--- src/rtl/axil_reg_bank_if.sv ---
// AXI4-Lite bus bundle shared by the host master and the register bank slave.
interface axi4lite_intf #(
  parameter int ADDR_WIDTH = 32,
  parameter int DATA_WIDTH = 32
);
  logic [ADDR_WIDTH-1:0]   awaddr;
  logic [2:0]              awprot;
  logic                    awvalid;
  logic                    awready;
  logic [DATA_WIDTH-1:0]   wdata;
  logic [DATA_WIDTH/8-1:0] wstrb;
  logic                    wvalid;
  logic                    wready;
  logic [1:0]              bresp;
  logic                    bvalid;
  logic                    bready;
  logic [ADDR_WIDTH-1:0]   araddr;
  logic [2:0]              arprot;
  logic                    arvalid;
  logic                    arready;
  logic [DATA_WIDTH-1:0]   rdata;
  logic [1:0]              rresp;
  logic                    rvalid;
  logic                    rready;

  modport master (
    output awaddr, awprot, awvalid, wdata, wstrb, wvalid, bready,
           araddr, arprot, arvalid, rready,
    input  awready, wready, bresp, bvalid, arready, rdata, rresp, rvalid
  );

  modport slave (
    input  awaddr, awprot, awvalid, wdata, wstrb, wvalid, bready,
           araddr, arprot, arvalid, rready,
    output awready, wready, bresp, bvalid, arready, rdata, rresp, rvalid
  );
endinterface

--- src/rtl/axil_reg_bank.sv ---
// AXI4-Lite control/status register bank: NUM_RW byte-writable control words
// followed by NUM_RO live status words, with independent read and write paths.
module axil_reg_bank #(
  parameter int AXI4L_ADDR_WIDTH = 32,
  parameter int AXI4L_DATA_WIDTH = 32,
  parameter int NUM_RW           = 8,
  parameter int NUM_RO           = 4
) (
  input  logic                                     aclk,
  input  logic                                     aresetn,
  axi4lite_intf.slave                              s_axil,
  output logic [NUM_RW*32-1:0]                     ctrl_o,
  output logic [NUM_RW-1:0]                        wr_pulse_o,
  input  logic [((NUM_RO > 0) ? NUM_RO : 1)*32-1:0] sts_i
);

  localparam int               IW          = AXI4L_ADDR_WIDTH - 2;
  localparam logic [IW-1:0]    L_NUM_RW    = IW'(NUM_RW);
  localparam logic [IW-1:0]    L_NUM_ALL   = IW'(NUM_RW + NUM_RO);
  localparam logic [1:0]       RESP_OKAY   = 2'b00;
  localparam logic [1:0]       RESP_SLVERR = 2'b10;

  if (AXI4L_DATA_WIDTH != 32) begin : g_bad_data_width
    $error("axil_reg_bank supports only AXI4L_DATA_WIDTH = 32");
  end
  if (NUM_RW < 1) begin : g_bad_num_rw
    $error("axil_reg_bank needs NUM_RW >= 1");
  end

  typedef enum logic {W_IDLE, W_RESP} wState_t;
  typedef enum logic {R_IDLE, R_DATA} rState_t;

  wState_t                     r_wState;
  rState_t                     r_rState;
  logic [AXI4L_ADDR_WIDTH-1:0] r_awAddr;
  logic [31:0]                 r_wData;
  logic [3:0]                  r_wStrb;
  logic                        r_awHave;
  logic                        r_wHave;

  logic                        w_awHs;
  logic                        w_wHs;
  logic                        w_arHs;
  logic                        w_awHaveNext;
  logic                        w_wHaveNext;
  logic                        w_commit;
  logic [AXI4L_ADDR_WIDTH-1:0] w_cmtAddr;
  logic [31:0]                 w_cmtData;
  logic [3:0]                  w_cmtStrb;
  logic [IW-1:0]               w_cmtIdx;
  logic                        w_wrValid;
  logic [IW-1:0]               w_arIdx;
  logic                        w_rdValid;
  logic [31:0]                 w_rdMux;
  logic                        w_unused;

  assign w_awHs       = s_axil.awvalid & s_axil.awready;
  assign w_wHs        = s_axil.wvalid & s_axil.wready;
  assign w_arHs       = s_axil.arvalid & s_axil.arready;
  assign w_awHaveNext = r_awHave | w_awHs;
  assign w_wHaveNext  = r_wHave | w_wHs;
  assign w_commit     = (r_wState == W_IDLE) & w_awHaveNext & w_wHaveNext;

  // A channel still waiting for its handshake is taken straight off the bus,
  // which lets the completing edge commit without an extra latch cycle.
  assign w_cmtAddr = r_awHave ? r_awAddr : s_axil.awaddr;
  assign w_cmtData = r_wHave  ? r_wData  : s_axil.wdata;
  assign w_cmtStrb = r_wHave  ? r_wStrb  : s_axil.wstrb;
  assign w_cmtIdx  = w_cmtAddr[AXI4L_ADDR_WIDTH-1:2];
  assign w_wrValid = w_cmtIdx < L_NUM_RW;

  assign w_arIdx   = s_axil.araddr[AXI4L_ADDR_WIDTH-1:2];
  assign w_rdValid = w_arIdx < L_NUM_ALL;

  assign w_unused = ^{w_cmtAddr[1:0], s_axil.araddr[1:0], s_axil.awprot,
                      s_axil.arprot, sts_i};

  always_comb begin
    w_rdMux = '0;
    for (int i = 0; i < NUM_RW; i++) begin
      if (w_arIdx == IW'(i)) w_rdMux = ctrl_o[32*i +: 32];
    end
    for (int j = 0; j < NUM_RO; j++) begin
      if (w_arIdx == IW'(NUM_RW + j)) w_rdMux = sts_i[32*j +: 32];
    end
  end

  always_ff @(posedge aclk or negedge aresetn) begin
    if (!aresetn) begin
      r_wState       <= W_IDLE;
      r_awAddr       <= '0;
      r_wData        <= '0;
      r_wStrb        <= '0;
      r_awHave       <= 1'b0;
      r_wHave        <= 1'b0;
      ctrl_o         <= '0;
      wr_pulse_o     <= '0;
      s_axil.awready <= 1'b0;
      s_axil.wready  <= 1'b0;
      s_axil.bvalid  <= 1'b0;
      s_axil.bresp   <= RESP_OKAY;
    end else begin
      wr_pulse_o <= '0;
      case (r_wState)
        W_IDLE: begin
          if (w_commit) begin
            for (int i = 0; i < NUM_RW; i++) begin
              if (w_cmtIdx == IW'(i)) begin
                for (int b = 0; b < 4; b++) begin
                  if (w_cmtStrb[b]) ctrl_o[32*i + 8*b +: 8] <= w_cmtData[8*b +: 8];
                end
                wr_pulse_o[i] <= 1'b1;
              end
            end
            s_axil.bresp   <= w_wrValid ? RESP_OKAY : RESP_SLVERR;
            s_axil.bvalid  <= 1'b1;
            s_axil.awready <= 1'b0;
            s_axil.wready  <= 1'b0;
            r_awHave       <= 1'b0;
            r_wHave        <= 1'b0;
            r_wState       <= W_RESP;
          end else begin
            // Ready comes up on the first edge after reset and drops per channel once taken.
            r_awHave       <= w_awHaveNext;
            r_wHave        <= w_wHaveNext;
            s_axil.awready <= !w_awHaveNext;
            s_axil.wready  <= !w_wHaveNext;
            if (w_awHs) r_awAddr <= s_axil.awaddr;
            if (w_wHs) begin
              r_wData <= s_axil.wdata;
              r_wStrb <= s_axil.wstrb;
            end
          end
        end
        W_RESP: begin
          if (s_axil.bready) begin
            s_axil.bvalid  <= 1'b0;
            s_axil.awready <= 1'b1;
            s_axil.wready  <= 1'b1;
            r_wState       <= W_IDLE;
          end
        end
        default: r_wState <= W_IDLE;
      endcase
    end
  end

  // Read data is captured from the pre-edge register/status view, so a write
  // committing on the same edge is not yet visible.
  always_ff @(posedge aclk or negedge aresetn) begin
    if (!aresetn) begin
      r_rState       <= R_IDLE;
      s_axil.arready <= 1'b0;
      s_axil.rvalid  <= 1'b0;
      s_axil.rdata   <= '0;
      s_axil.rresp   <= RESP_OKAY;
    end else begin
      case (r_rState)
        R_IDLE: begin
          if (w_arHs) begin
            s_axil.rdata   <= w_rdValid ? w_rdMux : 32'h0;
            s_axil.rresp   <= w_rdValid ? RESP_OKAY : RESP_SLVERR;
            s_axil.rvalid  <= 1'b1;
            s_axil.arready <= 1'b0;
            r_rState       <= R_DATA;
          end else begin
            s_axil.arready <= 1'b1;
          end
        end
        R_DATA: begin
          if (s_axil.rready) begin
            s_axil.rvalid  <= 1'b0;
            s_axil.arready <= 1'b1;
            r_rState       <= R_IDLE;
          end
        end
        default: r_rState <= R_IDLE;
      endcase
    end
  end

endmodule

--- src/flat_wrapper.sv ---
// flat-port wrapper written by rule: the top's interface ports become plain ports
module axil_reg_bank_flat 
#(
  parameter int AXI4L_ADDR_WIDTH = 32,
  parameter int AXI4L_DATA_WIDTH = 32,
  parameter int NUM_RW           = 8,
  parameter int NUM_RO           = 4
)
  (aclk, aresetn, ctrl_o, wr_pulse_o, sts_i, s_axil_awaddr, s_axil_awprot, s_axil_awvalid, s_axil_wdata, s_axil_wstrb, s_axil_wvalid, s_axil_bready, s_axil_araddr, s_axil_arprot, s_axil_arvalid, s_axil_rready, s_axil_awready, s_axil_wready, s_axil_bresp, s_axil_bvalid, s_axil_arready, s_axil_rdata, s_axil_rresp, s_axil_rvalid);
  axi4lite_intf #(.ADDR_WIDTH(32), .DATA_WIDTH(32)) s_axil_i ();
  input  logic aclk;
  input  logic aresetn;
  output logic [NUM_RW*32-1:0] ctrl_o;
  output logic [NUM_RW-1:0] wr_pulse_o;
  input  logic [((NUM_RO > 0) ? NUM_RO : 1)*32-1:0] sts_i;
  input wire logic [$bits(s_axil_i.awaddr)-1:0] s_axil_awaddr;
  input wire logic [$bits(s_axil_i.awprot)-1:0] s_axil_awprot;
  input wire logic [$bits(s_axil_i.awvalid)-1:0] s_axil_awvalid;
  input wire logic [$bits(s_axil_i.wdata)-1:0] s_axil_wdata;
  input wire logic [$bits(s_axil_i.wstrb)-1:0] s_axil_wstrb;
  input wire logic [$bits(s_axil_i.wvalid)-1:0] s_axil_wvalid;
  input wire logic [$bits(s_axil_i.bready)-1:0] s_axil_bready;
  input wire logic [$bits(s_axil_i.araddr)-1:0] s_axil_araddr;
  input wire logic [$bits(s_axil_i.arprot)-1:0] s_axil_arprot;
  input wire logic [$bits(s_axil_i.arvalid)-1:0] s_axil_arvalid;
  input wire logic [$bits(s_axil_i.rready)-1:0] s_axil_rready;
  output wire logic [$bits(s_axil_i.awready)-1:0] s_axil_awready;
  output wire logic [$bits(s_axil_i.wready)-1:0] s_axil_wready;
  output wire logic [$bits(s_axil_i.bresp)-1:0] s_axil_bresp;
  output wire logic [$bits(s_axil_i.bvalid)-1:0] s_axil_bvalid;
  output wire logic [$bits(s_axil_i.arready)-1:0] s_axil_arready;
  output wire logic [$bits(s_axil_i.rdata)-1:0] s_axil_rdata;
  output wire logic [$bits(s_axil_i.rresp)-1:0] s_axil_rresp;
  output wire logic [$bits(s_axil_i.rvalid)-1:0] s_axil_rvalid;
  assign s_axil_i.awaddr = s_axil_awaddr;
  assign s_axil_i.awprot = s_axil_awprot;
  assign s_axil_i.awvalid = s_axil_awvalid;
  assign s_axil_i.wdata = s_axil_wdata;
  assign s_axil_i.wstrb = s_axil_wstrb;
  assign s_axil_i.wvalid = s_axil_wvalid;
  assign s_axil_i.bready = s_axil_bready;
  assign s_axil_i.araddr = s_axil_araddr;
  assign s_axil_i.arprot = s_axil_arprot;
  assign s_axil_i.arvalid = s_axil_arvalid;
  assign s_axil_i.rready = s_axil_rready;
  assign s_axil_awready = s_axil_i.awready;
  assign s_axil_wready = s_axil_i.wready;
  assign s_axil_bresp = s_axil_i.bresp;
  assign s_axil_bvalid = s_axil_i.bvalid;
  assign s_axil_arready = s_axil_i.arready;
  assign s_axil_rdata = s_axil_i.rdata;
  assign s_axil_rresp = s_axil_i.rresp;
  assign s_axil_rvalid = s_axil_i.rvalid;
  axil_reg_bank #(.AXI4L_ADDR_WIDTH(AXI4L_ADDR_WIDTH), .AXI4L_DATA_WIDTH(AXI4L_DATA_WIDTH), .NUM_RW(NUM_RW), .NUM_RO(NUM_RO)) u_core (.aclk(aclk), .aresetn(aresetn), .s_axil(s_axil_i), .ctrl_o(ctrl_o), .wr_pulse_o(wr_pulse_o), .sts_i(sts_i));
endmodule
--- config.mk ---
export PLATFORM = ihp-sg13g2
export DESIGN_NAME = axil_reg_bank_flat
export DESIGN_NICKNAME = d
export VERILOG_FILES = /design/src/rtl/axil_reg_bank_if.sv /design/src/rtl/axil_reg_bank.sv /design/src/flat_wrapper.sv
export SDC_FILE = /design/constraint.sdc
export NUM_CORES = 1
export LEC_CHECK = 0
export BUFFER_PORTS_ARGS = -buffer_cell sg13g2_buf_4
export CORE_MARGIN = 18
export CORE_UTILIZATION = 25
export CTS_CLUSTER_DIAMETER = 100
export CTS_CLUSTER_SIZE = 4
export DETAILED_ROUTE_END_ITERATION = 8
export PLACE_DENSITY = 0.48
export SLEW_MARGIN = 20
export SYNTH_ARGS = -nofsm -noshare
export SYNTH_HDL_FRONTEND = slang
export SYNTH_SLANG_ARGS = --single-unit
--- constraint.sdc ---
create_clock -name aclk -period 1.85 [get_ports aclk]
set_input_delay 0.185 -clock aclk [delete_from_list [all_inputs] [get_ports aclk]]
set_output_delay 0.185 -clock aclk [all_outputs]
set_load 0.1 [all_outputs]
--- ihp-sg13g2_excerpts/config.mk ---
# Excerpt of ihp-sg13g2/config.mk
# A value set with ?= is a default, which the design's own settings replace.
export DONT_USE_CELLS += \
sg13g2_lgcp_1 \
sg13g2_sighold \
sg13g2_slgcp_1 \
sg13g2_dfrbp_2
export IO_PLACER_V ?= Metal2
export IO_PLACER_H ?= Metal3
export CORE_MARGIN ?= 17.5
export PLACE_DENSITY ?= 0.65
export MIN_ROUTING_LAYER    ?= Metal2
export MAX_ROUTING_LAYER    ?= Metal5
--- ihp-sg13g2_excerpts/tech.lef ---
# Excerpt of ihp-sg13g2/lef/sg13g2_tech.lef
LAYER Metal2
  TYPE ROUTING ;
  DIRECTION VERTICAL ;
  PITCH 0.48 ;
  WIDTH 0.20 ;
END Metal2
LAYER Metal3
  TYPE ROUTING ;
  DIRECTION HORIZONTAL ;
  PITCH 0.42 ;
  WIDTH 0.20 ;
END Metal3
LAYER Metal4
  TYPE ROUTING ;
  DIRECTION VERTICAL ;
  PITCH 0.48 ;
  WIDTH 0.20 ;
END Metal4
LAYER Metal5
  TYPE ROUTING ;
  DIRECTION HORIZONTAL ;
  PITCH 0.42 ;
  WIDTH 0.20 ;
END Metal5
# Excerpt of ihp-sg13g2/lef/sg13g2_stdcell.lef
SITE CoreSite
  CLASS CORE ;
  SIZE 0.48 BY 3.78 ;
END CoreSite
--- ihp-sg13g2_excerpts/setRC.tcl ---
# Excerpt of ihp-sg13g2/setRC.tcl
# kohm/um and pF/um, for estimates until the routed wires are extracted.
set_layer_rc -layer Metal2 -resistance 2.53519E-03 -capacitance 1.69121E-04
set_layer_rc -layer Metal3 -resistance 1.54329E-03 -capacitance 1.82832E-04
set_layer_rc -layer Metal4 -resistance 6.31424E-04 -capacitance 1.66454E-04
set_layer_rc -layer Metal5 -resistance 6.84051E-04 -capacitance 8.57431E-05
set_wire_rc -signal -resistance 2.07259E-03 -capacitance 1.73072E-04
set_wire_rc -clock -resistance 2.48603E-03 -capacitance 1.44812E-04
--- ihp-sg13g2_excerpts/cells.lib ---
/* An excerpt, not the whole library; the values are those that the flow read. It holds, for a
   selection of cell families, the type with the most total area after synthesis (run 1). It also
   covers part of the worst setup path after layout (run 1). Some of that path's arcs have their
   delay table, in full. Of an arc's conditions, only those that set its delay on the path are kept.
   Other cells, attributes and tables are omitted. */
/* ihp-sg13g2/lib/sg13g2_stdcell_typ_1p20V_25C.lib */
library (sg13g2_stdcell_typ_1p20V_25C) {
  delay_model : table_lookup;
  capacitive_load_unit (1,pf);
  leakage_power_unit : "1pW";
  time_unit : "1ns";
  voltage_unit : "1V";
  nom_temperature : 25;
  nom_voltage : 1.2;
  operating_conditions (sg13g2_stdcell_typ_1p20V_25C) {
    process : 1;
    temperature : 25;
    voltage : 1.2;
  }
  lu_table_template (TIMING_DELAY_7x7ds1) {
    variable_1 : input_net_transition;
    variable_2 : total_output_net_capacitance;
  }
  cell (sg13g2_a22oi_1) {
    area : 10.8486;
    cell_leakage_power : 138.865;
    pin (Y) {
      direction : "output";
      function : "!((A1*A2)+(B1*B2))";
      timing () {
        related_pin : "A2";
        timing_sense : negative_unate;
        timing_type : combinational;
        when : "(A1 * B1)";
        cell_fall (TIMING_DELAY_7x7ds1) {
          index_1 ("0.0186, 0.0966, 0.174, 0.3294, 0.6408, 1.263, 2.5074");
          index_2 ("0.001, 0.0234, 0.039, 0.0648, 0.108, 0.18, 0.3");
          values ( \
            "0.0483823, 0.143352, 0.207556, 0.313234, 0.489833, 0.783476, 1.27286", \
            "0.0785711, 0.180684, 0.24529, 0.35105, 0.527692, 0.821877, 1.31111", \
            "0.0991092, 0.213344, 0.280313, 0.387183, 0.563914, 0.857796, 1.34772", \
            "0.128457, 0.267354, 0.341973, 0.455268, 0.635353, 0.929886, 1.41931", \
            "0.169431, 0.35269, 0.443231, 0.572798, 0.768603, 1.07312, 1.56514", \
            "0.22376, 0.479604, 0.596449, 0.759849, 0.99071, 1.33081, 1.84813", \
            "0.296955, 0.653392, 0.818748, 1.03711, 1.3335, 1.7479, 2.33821" \
          );
        }
      }
    }
    pin (A1) {
      direction : "input";
      capacitance : 0.00310361;
    }
    pin (A2) {
      direction : "input";
      capacitance : 0.00309569;
    }
    pin (B1) {
      direction : "input";
      capacitance : 0.00303787;
    }
    pin (B2) {
      direction : "input";
      capacitance : 0.00301539;
    }
  }
  cell (sg13g2_and4_1) {
    area : 14.5152;
    pin (X) {
      direction : "output";
      function : "(A*B*C*D)";
      timing () {
        related_pin : "C";
        timing_sense : positive_unate;
        timing_type : combinational;
        cell_rise (TIMING_DELAY_7x7ds1) {
          index_1 ("0.0186, 0.0966, 0.174, 0.3294, 0.6408, 1.263, 2.5074");
          index_2 ("0.001, 0.0234, 0.039, 0.0648, 0.108, 0.18, 0.3");
          values ( \
            "0.135677, 0.218892, 0.264012, 0.336482, 0.456441, 0.65585, 0.988265", \
            "0.163985, 0.247489, 0.292928, 0.36531, 0.48539, 0.684994, 1.01794", \
            "0.185561, 0.270213, 0.315775, 0.388469, 0.508559, 0.708161, 1.04128", \
            "0.219531, 0.307341, 0.353256, 0.42628, 0.546785, 0.74646, 1.07889", \
            "0.270197, 0.363509, 0.410133, 0.483019, 0.603446, 0.803371, 1.13614", \
            "0.337828, 0.445484, 0.495133, 0.56716, 0.688023, 0.887675, 1.21953", \
            "0.431613, 0.562597, 0.6174, 0.694354, 0.817206, 1.01706, 1.35046" \
          );
        }
      }
    }
    pin (A) {
      direction : "input";
      capacitance : 0.00236977;
    }
    pin (B) {
      direction : "input";
      capacitance : 0.00249579;
    }
    pin (C) {
      direction : "input";
      capacitance : 0.00249119;
    }
    pin (D) {
      direction : "input";
      capacitance : 0.00249915;
    }
  }
  cell (sg13g2_buf_8) {
    area : 23.5872;
    cell_leakage_power : 692.69;
    pin (X) {
      direction : "output";
      function : "A";
    }
    pin (A) {
      direction : "input";
      capacitance : 0.00856578;
    }
  }
  cell (sg13g2_dfrbpq_1) {
    area : 48.9888;
    cell_leakage_power : 510.516;
    pin (Q) {
      direction : "output";
      function : "IQ";
    }
    pin (CLK) {
      direction : "input";
      capacitance : 0.00276968;
    }
    pin (D) {
      direction : "input";
      capacitance : 0.00141962;
    }
    pin (RESET_B) {
      direction : "input";
      capacitance : 0.00508666;
    }
    ff (IQ,IQN) {
      clear : "RESET_B'";
      clocked_on : "CLK";
      next_state : "D";
    }
  }
  cell (sg13g2_dlygate4sd3_1) {
    area : 16.3296;
    pin (X) {
      direction : "output";
      function : "A";
      timing () {
        related_pin : "A";
        timing_sense : positive_unate;
        timing_type : combinational;
        cell_fall (TIMING_DELAY_7x7ds1) {
          index_1 ("0.0186, 0.0966, 0.174, 0.3294, 0.6408, 1.263, 2.5074");
          index_2 ("0.001, 0.0234, 0.039, 0.0648, 0.108, 0.18, 0.3");
          values ( \
            "0.35893, 0.437052, 0.476526, 0.536837, 0.634141, 0.794506, 1.061", \
            "0.402075, 0.480173, 0.51913, 0.579847, 0.677245, 0.837373, 1.10383", \
            "0.438218, 0.516379, 0.555918, 0.616099, 0.71346, 0.873871, 1.14025", \
            "0.499116, 0.577275, 0.61644, 0.677031, 0.774362, 0.93469, 1.20117", \
            "0.593103, 0.671387, 0.710501, 0.770994, 0.868489, 1.02876, 1.29527", \
            "0.727564, 0.805561, 0.84478, 0.905353, 1.00285, 1.16316, 1.42966", \
            "0.90967, 0.988401, 1.02775, 1.08858, 1.18601, 1.34632, 1.61288" \
          );
        }
      }
    }
    pin (A) {
      direction : "input";
      capacitance : 0.00150175;
    }
  }
  cell (sg13g2_mux2_1) {
    area : 18.144;
    cell_leakage_power : 246.339;
    pin (X) {
      direction : "output";
      function : "(!S*A0)+(S*A1)";
    }
    pin (A0) {
      direction : "input";
      capacitance : 0.00278055;
    }
    pin (A1) {
      direction : "input";
      capacitance : 0.00288461;
    }
    pin (S) {
      direction : "input";
      capacitance : 0.00505031;
    }
  }
  cell (sg13g2_o21ai_1) {
    area : 9.072;
    cell_leakage_power : 126.64;
    pin (Y) {
      direction : "output";
      function : "!((A1+A2)*B1)";
    }
    pin (A1) {
      direction : "input";
      capacitance : 0.00337155;
    }
    pin (A2) {
      direction : "input";
      capacitance : 0.0033406;
    }
    pin (B1) {
      direction : "input";
      capacitance : 0.00320963;
    }
  }
}
# Yosys cells after proc, flatten, opt, wreduce, memory -nomap -nowiden
# Cells that the tools add are included.
op_classes:
  magnitude_cmp: 2
  n_eq_ne: 22
  muxes: 50
  bitwise: 10
  n_reduce_logical: 42
ops:
  columns: ["cell", "n"]
  rows:
  - ["32-bit two-way mux", 15]
  - ["30-bit by 3-bit equality test with 1-bit output, second input constant", 8]
  - ["4-bit AND reduction", 32]
  - ["30-bit by 2-bit equality test with 1-bit output, second input constant", 4]
  - ["30-bit by 4-bit equality test with 1-bit output, second input constant", 4]
  - ["30-bit by 1-bit equality test with 1-bit output, second input constant", 2]
  - ["30-bit zero test", 2]
  - ["30-bit by 4-bit less-than comparator with 1-bit output, second input constant", 2]
  - ["1-bit two-way mux", 23]
  - ["8-bit two-way mux", 2]
  - ["1-bit case mux with 2 select lines", 7]
  - ["2-bit AND reduction", 4]
  - ["3-bit AND reduction", 2]
  - ["1-bit bitwise AND", 5]
  - ["2-bit two-way mux", 2]
  - ["4-bit two-way mux", 1]
  - ["2-bit by 1-bit != test with 1-bit output, second input constant", 2]
  - ["2-bit != test, second input constant", 2]
  - ["1-bit inverter", 3]
  - ["1-bit zero test", 2]
  - ["1-bit bitwise OR", 2]
totals:
  register_bits: 377

# Depth between registers and ports, before layout
# Gate-level depths: netlist (run 1).
depth:
  depth_word: 14
  mapped_depth: 10

# Worst setup path after synthesis (run 1)
# Ideal clock, no wire load.
synth_path:
  path_kind: "register -> register"
  from: "register u_core.s_axil.wready (netlist name)"
  to: "register u_core.ctrl_o[51]"
  setup_time_ns: 0.126
  arrival_ns: 1.424
  required_ns: 1.724
  path_slack_ns: 0.300
  stages_incl_launch_ff: 9
  path_cell_list: "dfrbpq_1 a21oi_2 nor3_2 nor2b_2 nand3b_1 buf_4 nor2_2 buf_8 mux2_1"
synth_via:
  elab_chain_len: 4
synth_lines:
  columns: ["item", "line_no", "text"]
  rows:
  - ["1-bit bitwise AND", "axil_reg_bank.sv:58", "assign w_wHs = s_axil.wvalid & s_axil.wready;"]
  - ["1-bit bitwise OR", "axil_reg_bank.sv:61", "assign w_wHaveNext = r_wHave | w_wHs;"]
  - ["1-bit bitwise AND", "axil_reg_bank.sv:62", "assign w_commit = (r_wState == W_IDLE) & w_awHaveNext & w_wHaveNext;"]
  - ["4-bit AND reduction (no source line)", null, null]
  - ["end signal: indexed assignment", "axil_reg_bank.sv:110", "if (w_cmtStrb[b]) ctrl_o[32*i + 8*b +: 8] <= w_cmtData[8*b +: 8];"]
  - ["end: declaration", "axil_reg_bank.sv:12", "output logic [NUM_RW*32-1:0] ctrl_o,"]
# No other way between the ends.
# A chain may end at the register's enable or synchronous reset.

# Worst setup path in the final report (run 1)
layout_path:
  from: "input s_axil_awaddr[30]"
  to: "register u_core.ctrl_o[252]"
layout_via:
  elab_chain_len: 3
layout_lines:
  columns: ["item", "line_no", "text"]
  rows:
  - ["start: declaration", "flat_wrapper.sv:16", "input wire logic [$bits(s_axil_i.awaddr)-1:0] s_axil_awaddr;"]
  - ["32-bit two-way mux", "axil_reg_bank.sv:66", "assign w_cmtAddr = r_awHave ? r_awAddr : s_axil.awaddr;"]
  - ["30-bit by 3-bit equality test with 1-bit output", "axil_reg_bank.sv:108", "if (w_cmtIdx == IW'(i)) begin"]
  - ["4-bit AND reduction (no source line)", null, null]
# No other way between the ends.

# The excerpt's cells in the synthesized netlist (run 1)
synth_cell_usage:
  columns: ["cell", "n", "area_um2"]
  rows:
  - ["dfrbpq_1", 373, 18272.8]
  - ["mux2_1", 421, 7638.6]
  - ["buf_8", 36, 849.1]
  - ["a22oi_1", 70, 759.4]
  - ["o21ai_1", 50, 453.6]
  - ["and4_1", 2, 29.0]
  - ["types not in the excerpt (31)", 479, 5885.9]
  - ["all cells", 1431, 33888.5]

# Cell delays on the worst setup path of the routed design (run 1)
# With extracted wires. A load is pins plus wire; the timer also models wire resistance, so a delay can differ from the table's value at that load.
layout_path_start:
  path_kind: "input -> register"
  port_arrival_ns: 0.1850
layout_arcs:
  columns: ["cell", "arc", "edges", "input_wire_delay_ns", "input_transition_ns", "fanout", "load_cap_pF", "cell_delay_ns", "t_out_ns"]
  rows:
  - ["dlygate4sd3_1", "A->X", "fall->fall", 0.0000, 0.0000, 1, 0.0047, 0.3614, 0.5464]
  - ["buf_4", "A->X", "fall->fall", 0.0000, 0.0415, 2, 0.0140, 0.0824, 0.6289]
  - ["nor4_1", "A->Y", "fall->rise", 0.0001, 0.0260, 1, 0.0082, 0.2037, 0.8327]
  - ["and4_1", "C->X", "rise->rise", 0.0001, 0.1898, 1, 0.0037, 0.1993, 1.0320]
  - ["a22oi_1", "A2->Y", "rise->fall", 0.0000, 0.0429, 1, 0.0057, 0.0783, 1.1103]
  - ["buf_2", "A->X", "fall->fall", 0.0001, 0.0752, 5, 0.0410, 0.1407, 1.2511]
  - ["nand3b_1", "A_N->Y", "fall->fall", 0.0020, 0.0761, 1, 0.0082, 0.1434, 1.3965]
  - ["buf_2", "A->X", "fall->fall", 0.0001, 0.0990, 8, 0.0708, 0.1859, 1.5825]
  - ["nor2_2", "A->Y", "fall->rise", 0.0034, 0.1170, 1, 0.0095, 0.0952, 1.6811]
  - ["buf_8", "A->X", "rise->rise", 0.0001, 0.0820, 8, 0.1102, 0.1272, 1.8084]
  - ["mux2_1", "S->X", "rise->fall", 0.0063, 0.0690, 1, 0.0054, 0.1731, 1.9878]
layout_path_end:
  arrival_ns: 1.9878
  required_ns: 2.0653
  path_slack_ns: 0.0775

==> run_results.csv, run 1 <==
group,metric,value,unit
global_routing,grt_pass1_wl,162000,um
finish,seqCellArea,0.0183,mm^2
floorplanning,row_count,97,
sta,fmax,564,MHz
sta,finalMaxSlewViolations,0,
place,gp_congestion,0.618,
cts,clockBufferDepth,3,
run_status,status,"finished with violations",
power_and_ir_drop,p_sw_share,20.2,%
logic_synthesis,synth_comb_area_leader,"multiplexers",
place,port_buffers,533,
cts,cts_tree,"done",
sta,period_share,95.8,%
sta,fin_setup_tns,0,ns
power_and_ir_drop,p_sw,5.69,mW
logic_synthesis,synth_compound_area_share,5.67,%
hold_path,hp-class,"input port to register",
critical_path,cp-endpoint,"u_core.ctrl_o[252]",
run_status,violations,"fanout limit",
power_and_ir_drop,comb_power_share,12.7,%
critical_path,start_kind,"input port",
global_routing,grt_max_degree,17,
finish,n_antenna_cell,0,
logic_synthesis,ys_seq_area_share,53.9,%
finish,multi_input_area,0.0135,mm^2
floorplanning,start_util,25.1,%
power_and_ir_drop,power,28.2,mW
routing,drc,0,
power_and_ir_drop,ir_drop,21300,uV
floorplanning,tapCellCount,0,
power_and_ir_drop,clockPowerShare,43.2,%
logic_synthesis,ys_ff_latch,373,
cts,cts.sinks,373,
floorplanning,die_h,404,um
finish,final_util,35.9,%
cts,postCtsSetupRepairBufs,0,
logic_synthesis,yosysMostFrequentCell,"mux2_1",
logic_synthesis,synthTopCellsByArea,"dfrbpq_1 (54%), mux2_1 (23%), mux4_1 (5.2%)",
critical_path,critPathMaxFanout,8,
logic_synthesis,netlist_area,0.0339,mm^2
logic_synthesis,synthFlopType,"dfrbpq_1",
finish,syn_to_final_growth,42.9,%
routing,via_count,14331,
cts,numCtsBuffers,111,
power_and_ir_drop,p_leak,5880,nW
critical_path,worstReg2RegEnd,"u_core.ctrl_o[173]",
logic_synthesis,synth_top_area_share,53.9,%
cts,path_clk_slew,0.02,ns
finish,drive_gt1_share,35.4,%
floorplanning,pin_count,546,
finish,fin_nets,2467,
finish,fill_cells,8215,
logic_synthesis,synthCells,1431,
routing,wirelength,120000,um
floorplanning,core_area,0.135,mm^2
global_routing,grt_antenna_before_repair,1,
global_routing,grt_use_total,9.40,%
power_and_ir_drop,internal-power,22.5,mW
critical_path,critical_path_required,2.07,ns
critical_path,worstRegToRegCells,8,
sta,drv_fanout,1,
critical_path,crit_chain,"dlygate4sd3_1 -> buf_4 -> nor4_1 -> and4_1 -> a22oi_1 -> buf_2 -> nand3b_1 -> buf_2 -> nor2_2 -> buf_8 -> mux2_1",
logic_synthesis,synthMuxAreaShare,27.7,%
routing,avgViaCountPerCell,6.43,
place,dpl-instance-area,0.0422,mm^2
global_routing,grt_pass1_vias,16146,
floorplanning,die_area,0.163,mm^2
floorplanning,die_w,404,um
place,dp_hpwl,96500,um
sta,worstMarginPinSlew,0.483,ns
logic_synthesis,syn_area_per_cell,23.7,um^2
routing,dr.pass1.iters,4,
power_and_ir_drop,seqPwrFrac,44.1,%
critical_path,arrival,1.99,ns
critical_path,critPathKind,"input port to register",
routing,drt-initial-drc-count,607,
sta,fin_crit,1.77,ns
logic_synthesis,synth_common_cells,"mux2_1 (421), dfrbpq_1 (373), a22oi_1 (70), buf_1 (61), o21ai_1 (50)",
logic_synthesis,synth_area_leader_cell,"dfrbpq_1",
logic_synthesis,yosys.area_share.simple,6.56,%
sta,hold_viol_final,0,
logic_synthesis,ys_warn_count,1,
job,maxCapViolCount,0,
sta,rsz0062_at_grt,"false",
power_and_ir_drop,p_per_area,583,mW/mm^2
sta,relSlewSlack,80.7,%
critical_path,worstSetupStartpoint,"s_axil_awaddr[30]",
critical_path,cpMostUsedCell,"buf_2",
critical_path,endpoint_kind,"register",
cts,cts_root_buf,"buf_16",
critical_path,crit_slowest_cell,"dlygate4sd3_1",
routing,routedWlPerCell,53.8,um
global_routing,grt_overflow,0,
critical_path,slowest_delay,0.36,ns
sta,clock_skew,0.0215,ns
critical_path,r2r-start,"u_core.r_awHave",
logic_synthesis,synthDistinctLibCells,37,
sta,setup_viol,0,
cts,insertion_delay,0.35,ns
routing,ant_nets,0,
finish,design_area,0.0484,mm^2
logic_synthesis,synthXorXnorAreaFrac,0,%
cts,htree_levels,4,
critical_path,reg2reg_slack,0.15,ns
layout make-up:
type / instances / share of cell area (%)
Timing Repair Buffer: 833 / 23.4
Multi-Input combinational cell: 886 / 28.0
Tie cell: 2 / 0.0300
Sequential cell: 373 / 37.7
Clock buffer: 113 / 10.6
Inverter: 19 / 0.217
Clock inverter: 3 / 0.0337
how the worst min path moves through the flow:
| stage | from | cells after the start | end |
|---|---|---|---|
| final | s_axil_bready | 3 | u_core.s_axil.bvalid |
| after global routing | s_axil_araddr[4] | 3 | u_core.s_axil.rresp[1] |
| after CTS | s_axil_bready | 3 | u_core.s_axil.bvalid |
| after detailed placement | u_core.s_axil.rdata[13] | 2 | u_core.s_axil.rdata[13] |
| after global placement | u_core.s_axil.rdata[5] | 2 | u_core.s_axil.rdata[5] |
| after floorplan | aresetn | 0 | u_core.ctrl_o[0] |
power groups by stage:
stage	registers, mW	clock network (mW)	logic [mW]
2_1_floorplan	12.7	0	2.07
3_3_place_gp	12.5	0	3.49
3_5_place_dp	12.5	0	3.54
4_1_cts	12.4	12.3	3.64
5_1_grt	12.5	12.6	3.90
6_report	12.4	12.2	3.59
layout by cell type, fill, tap and decap left out, types with 3 or more instances in the layout:
cell / instances
a21o_1: 8
a21oi_1: 35
a221oi_1: 18
a22oi_1: 70
and2_1: 10
buf_1: 142
buf_16: 113
buf_2: 37
buf_4: 545
buf_8: 40
dfrbpq_1: 373
dlygate4sd3_1: 69
inv_1: 21
mux2_1: 421
mux4_1: 46
nand2_1: 40
nand2_2: 7
nand2b_1: 9
nand2b_2: 3
nand3_1: 9
nand3b_1: 7
nand4_1: 4
nor2_1: 43
nor2_2: 34
nor2b_1: 24
nor3_1: 14
nor4_1: 13
nor4_2: 4
o21ai_1: 50
or2_1: 6
or4_1: 3
state kept, by name, indices dropped and copies added, names as in the netlist:
signal	flops
u_core.ctrl_o	256
u_core.r_awAddr	30
u_core.r_awHave	1
u_core.r_rState	1
u_core.r_wData	32
u_core.r_wHave	1
u_core.r_wState	1
u_core.r_wStrb	4
u_core.s_axil.arready	1
u_core.s_axil.awready	1
u_core.s_axil.bresp	1
u_core.s_axil.bvalid	1
u_core.s_axil.rdata	32
u_core.s_axil.rresp	1
u_core.s_axil.rvalid	1
u_core.s_axil.wready	1
u_core.wr_pulse_o	8
worst max-delay path, delay by kind of cell:
family,cells,cell delay (ns)
simple gates,4,0.64
buf+inv,5,0.90
mux,1,0.17
compound gates,1,0.08
metrics by stage:
stage	cells	hold WS (ns)	worst slack (ns)
after floorplan	1432	0.282	0.300
after global routing	2229	0.0165	0.0320
final	2229	0.110	0.0775
after detailed placement	2044	0.281	0.0236
after global placement	2044	0.277	0.0627
after CTS	2225	0.0216	0.0607
cells by family after synthesis:
kind of cell / after synthesis
mux: 467
buf+inv: 171
other cells: 1
flops: 373
compound gates: 183
simple gates: 236
layer usage:
metal	wire length (um)	vias up	GRT usage, %
Metal5	64	-	0
Metal4	1090	4	0.125
Metal3	61700	149	17.5
Metal2	57100	7013	20.2
Metal1	-	7165	-
what timing repair did:
item                       4_1_cts  5_1_grt
hold endpoints to repair        67        4
hold buffers                    65        4
setup endpoints to repair        0       46
resized for setup                0        2
Note: power is estimated with default switching activity, not from simulation.
==> run 2, diff against run 1 <==
--- a/config.mk
+++ b/config.mk
@@ -5,14 +5,14 @@
 export SDC_FILE = /design/constraint.sdc
 export NUM_CORES = 1
 export LEC_CHECK = 0
-export BUFFER_PORTS_ARGS = -buffer_cell sg13g2_buf_4
+export BUFFER_PORTS_ARGS = -buffer_cell sg13g2_buf_2
 export CORE_MARGIN = 18
 export CORE_UTILIZATION = 25
 export CTS_CLUSTER_DIAMETER = 100
 export CTS_CLUSTER_SIZE = 4
 export DETAILED_ROUTE_END_ITERATION = 8
-export PLACE_DENSITY = 0.48
-export SLEW_MARGIN = 20
+export PLACE_DENSITY = 0.49
+export SLEW_MARGIN = 10
 export SYNTH_ARGS = -nofsm -noshare
 export SYNTH_HDL_FRONTEND = slang
 export SYNTH_SLANG_ARGS = --single-unit
==> constraint.sdc (replaced) <==
create_clock -name aclk -period 1.4 [get_ports aclk]
set_input_delay 0.14 -clock aclk [delete_from_list [all_inputs] [get_ports aclk]]
set_output_delay 0.14 -clock aclk [all_outputs]
set_load 0.1 [all_outputs]
==> run 2 against run 1 <==
Against the previous run:
- the run ends with fanout limit, setup timing unresolved
- final cell count is 5.2% higher
- clock-buffer cell count is 5 higher
- clock skew is 0.0043 ns lower
- global-route usage hardly changed
- cell area is 2.3% lower
- flip-flop and latch count stayed put
- sequential share of layout area is 0.89 points higher
- largest power group unchanged
- first-iteration DRC count is 16% higher
- worst setup slack worse by 0.23 ns
==> run_results.csv, run 2 (synthesis results as in run 1) <==
group,metric,value,unit
run_status,status,"finished with violations",
run_status,violations,"fanout limit, setup timing",
place,dp_hpwl,97700,um
finish,design_area,0.0473,mm^2
power_and_ir_drop,seqPwrFrac,43.5,%
critical_path,critical_path_required,1.62,ns
critical_path,endpoint_kind,"register",
routing,ant_nets,0,
floorplanning,core_area,0.135,mm^2
sta,whs,0.0607,ns
sta,hold_viol_final,0,
place,dp.cells,2159,
hold_path,hp-class,"input port to register",
place,gp_congestion,0.631,
power_and_ir_drop,ir_drop,11700,uV
critical_path,worstRegToRegCells,10,
cts,htree_levels,4,
floorplanning,tapCellCount,0,
routing,drt-initial-drc-count,707,
power_and_ir_drop,p_per_area,799,mW/mm^2
sta,setup_slack,-0.150,ns
power_and_ir_drop,power,37.8,mW
critical_path,crit_chain,"or4_1 -> nor4_2 -> a22oi_1 -> buf_8 -> buf_4 -> nand3b_1 -> buf_8 -> nor2_2 -> buf_8 -> mux2_1",
critical_path,crit_slowest_cell,"or4_1",
floorplanning,pin_count,546,
sta,relSlewSlack,88.6,%
routing,routedWlPerCell,51.4,um
finish,fin_nets,2576,
global_routing,grt_pass1_wl,162000,um
cts,numCtsBuffers,112,
routing,dr.pass1.iters,5,
cts,insertion_delay,0.35,ns
global_routing,grt_overflow,0,
critical_path,reg2reg_slack,-0.15,ns
cts,clockBufferDepth,3,
finish,layout_common_cells,"buf_2 (597), mux2_1 (420), dfrbpq_1 (369)",
finish,reg_top3,"u_core.ctrl_o x256, u_core.r_wData x32, u_core.s_axil.rdata x32",
finish,top_register,"u_core.ctrl_o",
finish,final_common_cell,"buf_2",
sta,fin_crit,1.55,ns
power_and_ir_drop,internal-power,30.1,mW
place,dpl-instance-area,0.0411,mm^2
finish,n_antenna_cell,0,
place,dpl_worst_slack,-0.302,ns
sta,drv_fanout,1,
global_routing,grt_max_degree,17,
place,port_buffers,533,
critical_path,critPathMaxFanout,8,
finish,stdcell_count,2344,
floorplanning,die_area,0.163,mm^2
critical_path,slowest_delay,0.22,ns
power_and_ir_drop,p_sw,7.73,mW
routing,via_count,14888,
power_and_ir_drop,p_leak,5890,nW
floorplanning,die_w,404,um
global_routing,grt_pass1_vias,16314,
sta,finalMaxSlewViolations,0,
cts,cts_root_buf,"buf_16",
hold_path,whs_path_depth,3,
routing,wirelength,121000,um
critical_path,r2r-start,"u_core.r_awAddr[30]",
sta,clock_skew,0.0172,ns
global_routing,grt_antenna_before_repair,2,
cts,path_clk_slew,0.02,ns
sta,setup_viol,256,
sta,fmax,645,MHz
critical_path,critPathKind,"register to register",
sta,fin_setup_tns,-23.19,ns
critical_path,arrival,1.77,ns
critical_path,cpMostUsedCell,"buf_8",
floorplanning,die_h,404,um
hold_path,hp-start,"s_axil_awaddr[22]",
global_routing,grt_use_total,9.38,%
routing,drc,0,
power_and_ir_drop,comb_power_share,13.5,%
hold_path,hold-path-endpoint,"u_core.r_awAddr[22]",
finish,largest_register_ffs,256,
job,maxCapViolCount,0,
finish,final_util,35.1,%
finish,syn_to_final_growth,39.7,%
sta,rsz0062_at_grt,"true",
sta,period_share,111,%
power_and_ir_drop,clockPowerShare,43.0,%
floorplanning,row_count,97,
cts,cts.sinks,373,
finish,drive_gt1_share,38.1,%
cts,cts_tree,"done",
routing,avgViaCountPerCell,6.35,
sta,worstMarginPinSlew,0.287,ns
critical_path,worstReg2RegEnd,"u_core.ctrl_o[137]",
power_and_ir_drop,p_sw_share,20.4,%
floorplanning,start_util,25.1,%
critical_path,start_kind,"register",
[run 2: changes by cell type in the layout (fill, tap and decap cells not counted), moves of 5 or more]
cell | previous run | this run
buf_2 | 37 | 597
buf_8 | 40 | 85
buf_16 | 113 | 118
buf_4 | 545 | 28
buf_1 | 142 | 179
dlygate4sd3_1 | 69 | 52
[run 2: how the worst max path moves through the flow]
stage / startpoint / to / slack [ns]
floorplan: u_core.s_axil.wready / u_core.ctrl_o[51] / 0.03
global placement: u_core.r_awHave / u_core.ctrl_o[114] / -0.30
detailed placement: u_core.r_awHave / u_core.ctrl_o[54] / -0.30
CTS: u_core.r_awAddr[30] / u_core.ctrl_o[245] / -0.13
global route: u_core.r_awAddr[30] / u_core.ctrl_o[247] / -0.23
finish: u_core.r_awAddr[30] / u_core.ctrl_o[137] / -0.15
[run 2: layout make-up]
| class | count | area [um^2] |
|---|---|---|
| Fill cell | 8361 | 87500 |
| Sequential cell | 373 | 18300 |
| Multi-Input combinational cell | 886 | 13600 |
| Timing Repair Buffer | 941 | 10200 |
| Clock buffer | 118 | 5160 |
| Inverter | 19 | 105 |
| Clock inverter | 5 | 30.8 |
| Tie cell | 2 | 14.5 |
[run 2: power groups by stage]
stage | clock network [mW] | registers (mW) | logic, mW
2_1_floorplan | 0 | 16.8 | 2.73
3_3_place_gp | 0 | 16.5 | 4.94
3_5_place_dp | 0 | 16.5 | 4.99
4_1_cts | 16.3 | 16.4 | 5.17
5_1_grt | 16.8 | 16.5 | 5.51
6_report | 16.3 | 16.4 | 5.12
[run 2: worst max-delay path: cells and delay by family, from the launching register on]
kind            cells  cell delay [ns]
mux                 1             0.17
flops               1             0.18
simple gates        4             0.54
compound gates      1             0.11
buf+inv             4             0.43
[run 2: timing repair]
action,CTS,global route
setup endpoints to repair,256,260
gates resized for setup,11,3
hold buffers,51,1
pin swaps,6,19
endpoints found under the hold margin,53,1
setup buffers,7,3
[run 2: per-layer routing]
layer   share of wire [%]  wire (um)  vias up  GRT usage, %
Metal2                 49      58700     7277          20.7
Metal5              0.089        107        -             0
Metal4               0.99       1200       13        0.0741
Metal1                  -          -     7390             -
Metal3                 50      60500      208          17.1
